<file path="src/rtl/window_gen_kxk.sv">
// window_gen_kxk
//   Sliding KxK window generator for the streaming edge-detection pipeline.
//   K-1 line memories hold the previous image lines; a KxK register array
//   shifts one column per accepted pixel. Emits interior windows only
//   (BORDER=0) or one window per pixel with out-of-frame taps zeroed
//   (BORDER=1). Each window is tagged with the frame position of its
//   bottom-right tap and an end-of-frame marker.
//
// Ports
//   clk        clock
//   rst        asynchronous, active-high reset
//   pix_in     input pixel, raster order
//   pix_valid  pixel accepted this cycle
//   sof        first pixel of a frame (only meaningful with pix_valid)
//   win_out    window; tap (r,c) at [(r*K+c)*DATA_W +: DATA_W]
//   win_valid  win_out / win_row / win_col valid this cycle
//   win_row    frame row of the bottom-right tap
//   win_col    frame column of the bottom-right tap
//   eof_out    window belongs to the last pixel of the frame
module window_gen_kxk #(
  parameter int DATA_W = 8,
  parameter int IMG_W  = 256,
  parameter int IMG_H  = 256,
  parameter int K      = 3,
  parameter int BORDER = 0
) (
  input  logic                       clk,
  input  logic                       rst,
  input  logic [DATA_W-1:0]          pix_in,
  input  logic                       pix_valid,
  input  logic                       sof,
  output logic [K*K*DATA_W-1:0]      win_out,
  output logic                       win_valid,
  output logic [$clog2(IMG_H)-1:0]   win_row,
  output logic [$clog2(IMG_W)-1:0]   win_col,
  output logic                       eof_out
);

  localparam int XW = $clog2(IMG_W);
  localparam int YW = $clog2(IMG_H);
  localparam logic [XW-1:0] X_LAST  = XW'(IMG_W - 1);
  localparam logic [YW-1:0] Y_LAST  = YW'(IMG_H - 1);
  localparam logic [XW-1:0] X_FIRST = XW'(K - 1);
  localparam logic [YW-1:0] Y_FIRST = YW'(K - 1);

  logic [XW-1:0] x_q, x_d, px;
  logic [YW-1:0] y_q, y_d, py;

  // line_mem[j] holds image row y-1-j at each column
  logic [DATA_W-1:0] line_mem [K-1][IMG_W];
  logic [DATA_W-1:0] line_rd  [K-1];
  logic [DATA_W-1:0] col_in   [K];

  // Packed [row][col][bit] flattens to exactly the win_out tap layout
  logic [K-1:0][K-1:0][DATA_W-1:0] sr_q, sr_d;
  logic [K-1:0][K-1:0][DATA_W-1:0] win_q, win_d;

  logic          valid_q, valid_d;
  logic          eof_q, eof_d;
  logic [YW-1:0] row_q, row_d;
  logic [XW-1:0] col_q, col_d;
  logic          emit;

  // Position of the pixel presented this cycle; sof forces (0,0)
  always_comb begin
    px  = sof ? '0 : x_q;
    py  = sof ? '0 : y_q;
    x_d = x_q;
    y_d = y_q;
    if (pix_valid) begin
      if (px == X_LAST) begin
        x_d = '0;
        y_d = (py == Y_LAST) ? '0 : py + 1'b1;
      end else begin
        x_d = px + 1'b1;
        y_d = py;
      end
    end
  end

  always_comb begin
    for (int j = 0; j < K-1; j++) begin
      line_rd[j] = line_mem[j][px];
    end
    // Window row r sees image row y-(K-1-r): bottom row is the live pixel
    col_in[K-1] = pix_in;
    for (int r = 0; r < K-1; r++) begin
      col_in[r] = line_rd[K-2-r];
    end
  end

  always_comb begin
    sr_d = sr_q;
    if (pix_valid) begin
      for (int r = 0; r < K; r++) begin
        for (int c = 0; c < K-1; c++) begin
          sr_d[r][c] = sr_q[r][c+1];
        end
        sr_d[r][K-1] = col_in[r];
      end
    end
  end

  // Taps above the frame (rows before sof) or left of column 0 (stale data
  // from the previous line) are zeroed; this folds away when BORDER=0.
  always_comb begin
    win_d = sr_d;
    if (BORDER != 0) begin
      for (int r = 0; r < K; r++) begin
        for (int c = 0; c < K; c++) begin
          if ((py < YW'(K-1-r)) || (px < XW'(K-1-c))) begin
            win_d[r][c] = '0;
          end
        end
      end
    end
  end

  always_comb begin
    emit    = (BORDER != 0) || ((py >= Y_FIRST) && (px >= X_FIRST));
    valid_d = pix_valid && emit;
    eof_d   = pix_valid && emit && (py == Y_LAST) && (px == X_LAST);
    row_d   = pix_valid ? py : row_q;
    col_d   = pix_valid ? px : col_q;
  end

  always_ff @(posedge clk) begin
    if (pix_valid) begin
      line_mem[0][px] <= pix_in;
      for (int j = 1; j < K-1; j++) begin
        line_mem[j][px] <= line_rd[j-1];
      end
    end
  end

  always_ff @(posedge clk or posedge rst) begin
    if (rst) begin
      x_q     <= '0;
      y_q     <= '0;
      sr_q    <= '0;
      win_q   <= '0;
      valid_q <= 1'b0;
      eof_q   <= 1'b0;
      row_q   <= '0;
      col_q   <= '0;
    end else begin
      x_q     <= x_d;
      y_q     <= y_d;
      sr_q    <= sr_d;
      if (pix_valid) begin
        win_q <= win_d;
      end
      valid_q <= valid_d;
      eof_q   <= eof_d;
      row_q   <= row_d;
      col_q   <= col_d;
    end
  end

  assign win_out   = win_q;
  assign win_valid = valid_q;
  assign win_row   = row_q;
  assign win_col   = col_q;
  assign eof_out   = eof_q;

endmodule
</file>
<file path="config.mk">
export PLATFORM = asap7
export DESIGN_NAME = window_gen_kxk
export DESIGN_NICKNAME = d
export VERILOG_FILES = /design/src/rtl/window_gen_kxk.sv
export SDC_FILE = /design/constraint.sdc
export NUM_CORES = 2
export LEC_CHECK = 0
export ABC_CLOCK_PERIOD_IN_PS = 1680
export BUFFER_PORTS_ARGS = -buffer_cell BUFx3_ASAP7_75t_R
export CAP_MARGIN = 20
export CORE_MARGIN = 1
export CORE_UTILIZATION = 60
export CORNER = WC
export CTS_BUF_LIST = BUFx2_ASAP7_75t_R BUFx4_ASAP7_75t_R BUFx8_ASAP7_75t_R
export DETAILED_ROUTE_END_ITERATION = 12
export GPL_TIMING_DRIVEN = 0
export PLACE_DENSITY = 0.75
export RECOVER_POWER = 100
export SLEW_MARGIN = 15
export SYNTH_ARGS = -nofsm -noshare
export SYNTH_HDL_FRONTEND = slang
export SYNTH_SLANG_ARGS = --single-unit
</file>
<file path="constraint.sdc">
# times in ps, capacitances in fF
create_clock -name clk -period 1680 [get_ports clk]
set_input_delay 84 -clock clk [delete_from_list [all_inputs] [get_ports clk]]
set_output_delay 84 -clock clk [all_outputs]
set_load 1 [all_outputs]
</file>
# Word level (Yosys, flattened, before mapping)
# Memories as Yosys holds them, arrays and structs flattened.
# Index checks and enable logic that the tools add are counted.
# totals
register_bits	178
ramBits	4096
in_bits	12
output_inout_bits	90
elab_cells	55
memories	1
# classes
addsub	2
order_cmp	4
n_eq_ne	2
muxes	16
bitwise_logic	1
reduce_logical	5
# mem_list
memory	depth	word_bits	rd	rd_clocked_by_memory_dff	write_ports	line	text
line_mem	2	2048	2	0	2	50	logic [DATA_W-1:0] line_mem [K-1][IMG_W];
# op_table
cell	n
$mux W2048	1
$bmux W8 S8	2
$mux W8	10
$mux W72	1
$demux W8 S8	1
$add A8 B1 Y8 const B	2
$eq A8 B8 Y1 const B	2
$ge A8 B2 Y1 const B	2
$ge A9 B9 Y1 const B	1
$lt A9 B1 Y1 const B	1
$not A8 Y9	1
$logic_and A1 B1 Y1	5
$mux W1	1

# Logic depth before layout (Yosys ltp)
# depth
depth_word	7
ltp_mapped	14
mapped_depth_nobuf	8

# Worst setup path before layout
# OpenSTA, ideal clock, no wires.
# synth_path
path_type	reg-to-reg
startpoint	register x_q[1]
endpoint	register sr_q[23] in the netlist's numbering
setup_ps	39.7
arrival_ps	664.7
t_required_ps	1640.3
setup_slack_ps	975.6
stages_incl_launch_ff	14
path_buffers	6
synth_period_minus_slack_ps	704.4
cell_sequence	DFFASRHQNx1 > BUFx3 > BUFx2 > BUFx2 > BUFx2 > BUFx2 > BUFx2 > AND2x2 > AO21x1 > OA22x2 > OAI22x1 > AO21x1 > AOI221x1 > AOI22x1
# synth_rtl
element	line	text
start: declaration	46	logic [XW-1:0] x_q, x_d, px;
start signal: assignment	138	x_q <= '0;
start signal: assignment	147	x_q <= x_d;
end signal: assignment	149	sr_q <= sr_d;
end: declaration	55	logic [K-1:0][K-1:0][DATA_W-1:0] sr_q, sr_d;

==> impl_metrics.tcl <==
set metrics [dict create \
    portBuffers 91 \
    via_count 283000 \
    clockRootBuffer "BUFx8" \
    nets 23200 \
    rr_worst_depth 13 \
    rsz0062_at_grt "false" \
    start_kind "flop" \
    clockBufferDepth 4 \
    wire_per_inst_um 6.97 \
    syn_area_um2 2910 \
    finalWirelength_um 169000 \
    final_common_cell "DFFHQNx1" \
    fin_crit_sh 1.01 \
    r2r-end "line_mem[0][3656]$_DFFE_PP_" \
    overflow 0 \
    die_area_um2 5130 \
    rows 257 \
    place_hpwl_um 122000 \
    relSlewSlack -0.0305 \
    via_per_inst 11.6 \
    synth_cell_types 46 \
    final_cell_area_um2 3090 \
    leakage_nw 41700 \
    grt_pass1_wl_um 204000 \
    drive_gt1_frac 0.356 \
    pin_count 102 \
    power_density_nw_per_um2 1960 \
    holdPathStages 3 \
    path_clk_slew_ps 23 \
    synth_area_per_cell_um2 0.131 \
    cp_max_fo 10 \
    fin_ws_ps -13.2 \
    yosys_warnings 1 \
    period_needed_ps 1693 \
    cts_setup_buffers 0 \
    fin_worst_skew_ps 24.9 \
    hold_viol 0 \
    critPathKind "flop to flop" \
    r2r_slack_ps -13 \
    place_area_um2 2960 \
    wl_m3_um 59700 \
    start_util 0.602 \
    min_to "line_mem[0][1208]$_DFFE_PP_" \
    clkSinkCount 4250 \
    first_global_vias 203000 \
    violations "max-slew violations, negative setup slack" \
    cts_buffers 538 \
    peakVddDrop_v 0.00158 \
    worstHoldStart "pix_in[0]" \
    r2r_start "x_q[0]$_DFFE_PP0P_" \
    first_iter_violations 11400 \
    synthCells 22300 \
    htreeDepth 6 \
    fin_util 0.639 \
    hp-class "primary input to flop" \
    insertion_delay_ps 240 \
    first_pass_iters 9 \
    gp_congestion 0.878 \
    arrival_ps 1900 \
    async_reset_ff_frac 0.0362 \
    setup_viol 13 \
    synth_ff_type "DFFHQNx1" \
    cp-end-kind "flop" \
    synth-seq-cells 4250 \
    ys_seq_area_frac 0.431 \
    cts_resized 0 \
    tightest_slew_ps 330 \
    hold_buffers 30 \
    maxSlewViolCount 9 \
    outcome "complete, but fails checks" \
    ant_nets 0 \
    grt_start_max_net_pins 33 \
    design.core.area_um2 4830 \
    antenna_cells 0 \
    max_freq_mhz 591 \
    syn_to_final_growth_pct 6.11 \
    dieWidth_um 71.6 \
    drc 0 \
    mostFrequentLayoutCells "4096 x DFFHQNx1, 3009 x AO21x1, 2810 x OA21x2" \
    maxCapViolCount 0 \
    wirelength_m2_um 34000 \
    cts_tree "done" \
    die_y_um 71.6 \
    grtUsageTotal 0.374 \
    required_ps 1887 \
    routed-wl-m4_um 45100 \
]
-- cells by family (layout without fill, tap and decap cells) --
group / Yosys count / count (layout) / share of synthesized area
buffers and inverters: 3719 / 4827 / 0.0798
flip-flops: 4250 / 4250 / 0.431
other: 1 / 154 / 0.0000150
AO/OA/AOI/OAI: 8234 / 8234 / 0.306
XOR/XNOR: 2 / 2 / 0.000110
AND/OR/NAND/NOR: 6079 / 6079 / 0.183
-- layer usage --
metal | share of wire | GRT usage | vias to the layer above
M5 | 0.14 | 0.304 | 4154
M2 | 0.20 | 0.612 | 140000
M6 | 0.030 | 0.0312 | 367
M4 | 0.27 | 0.386 | 15400
M3 | 0.35 | 0.579 | 45100
M7 | 0.0058 | 0.0107 | -
M1 | - | - | 77400
-- state kept, by name, summed over array words and instances (netlist names) --
| signal | cells |
|---|---|
| eof_out | 1 |
| line_mem | 4096 |
| sr_q | 48 |
| win_col | 8 |
| win_out | 72 |
| win_row | 8 |
| win_valid | 1 |
| x_q | 8 |
| y_q | 8 |
-- cell usage after synthesis, drive strengths merged (81+ instances only) --
master / instances / area [um2]
AND2: 606 / 53.1
AND3: 631 / 55.2
AO21: 3010 / 263
AO211: 81 / 18.9
AO221: 295 / 43.0
AO222: 81 / 14.2
AO32: 160 / 18.7
AOI21: 160 / 18.7
AOI211: 214 / 37.4
BUF: 2206 / 166
DFFASRHQN: 154 / 58.4
DFFHQN: 4096 / 1190
INV: 1513 / 66.2
NAND2: 2623 / 229
NOR2: 1696 / 149
OA21: 2810 / 287
OA211: 902 / 105
OA33: 86 / 12.5
OAI21: 142 / 16.6
OR2: 268 / 23.4
OR3: 207 / 18.1
-- power by group --
group | switching (W) | leakage [nW] | internal, W
combinational | 0.00100 | 26300 | 0.000412
clock | 0.000942 | 2450 | 0.00114
sequential | 0.0000500 | 13000 | 0.00247
total | 0.00200 | 41700 | 0.00403
-- cell type report --
| type | instances | area (um2) |
|---|---|---|
| fill | 25800 | 1740 |
| multi-input combinational | 14300 | 1420 |
| sequential | 4250 | 1250 |
| buffer | 2206 | 164 |
| clock buffer | 861 | 130 |
| inverter | 1513 | 66.2 |
| tap | 773 | 22.5 |
| timing repair buffer | 177 | 15.3 |
| tie | 154 | 6.74 |
| clock inverter | 70 | 5.42 |
-- through the flow --
stage	TNS [ps]	setup slack [ps]	hold WS [ps]	total power (W)	cells
2_1_floorplan	0	859	79.2	0.00335	22400
3_3_place_gp	0	261	82.6	0.00391	23300
3_5_place_dp	0	268	83.8	0.00391	23400
4_1_cts	0	253	0.172	0.00584	24300
5_1_grt	0	119	9.63	0.00596	24300
6_report	-81.0	-13.2	22.8	0.00607	24300
-- worst max-delay path, cell delays in order (launching register included) --
cell and delay [ps]:
DFFASRHQNx1 113, BUFx2 99, BUFx2 79, BUFx3 83, BUFx3 88, BUFx2 163
BUFx2 161, NAND2x1 90, NOR2x1 131, BUFx2 179, AND3x1 167, BUFx2 124
OR2x2 62, OA21x2 32
-- worst max-delay path by stage --
stage / start / to / slack, ps / cells after the start
after floorplan: rst / eof_out$_DFF_PP0_ / 859 / 1
after global placement: x_q[1]$_DFFE_PP0P_ / line_mem[0][3656]$_DFFE_PP_ / 261 / 12
after detailed placement: x_q[1]$_DFFE_PP0P_ / line_mem[0][3656]$_DFFE_PP_ / 268 / 12
after CTS: x_q[1]$_DFFE_PP0P_ / line_mem[0][3656]$_DFFE_PP_ / 253 / 12
after global routing: x_q[0]$_DFFE_PP0P_ / line_mem[0][3656]$_DFFE_PP_ / 119 / 13
final: x_q[0]$_DFFE_PP0P_ / line_mem[0][3656]$_DFFE_PP_ / -13 / 13
Note: power is estimated with default switching activity, not from simulation.
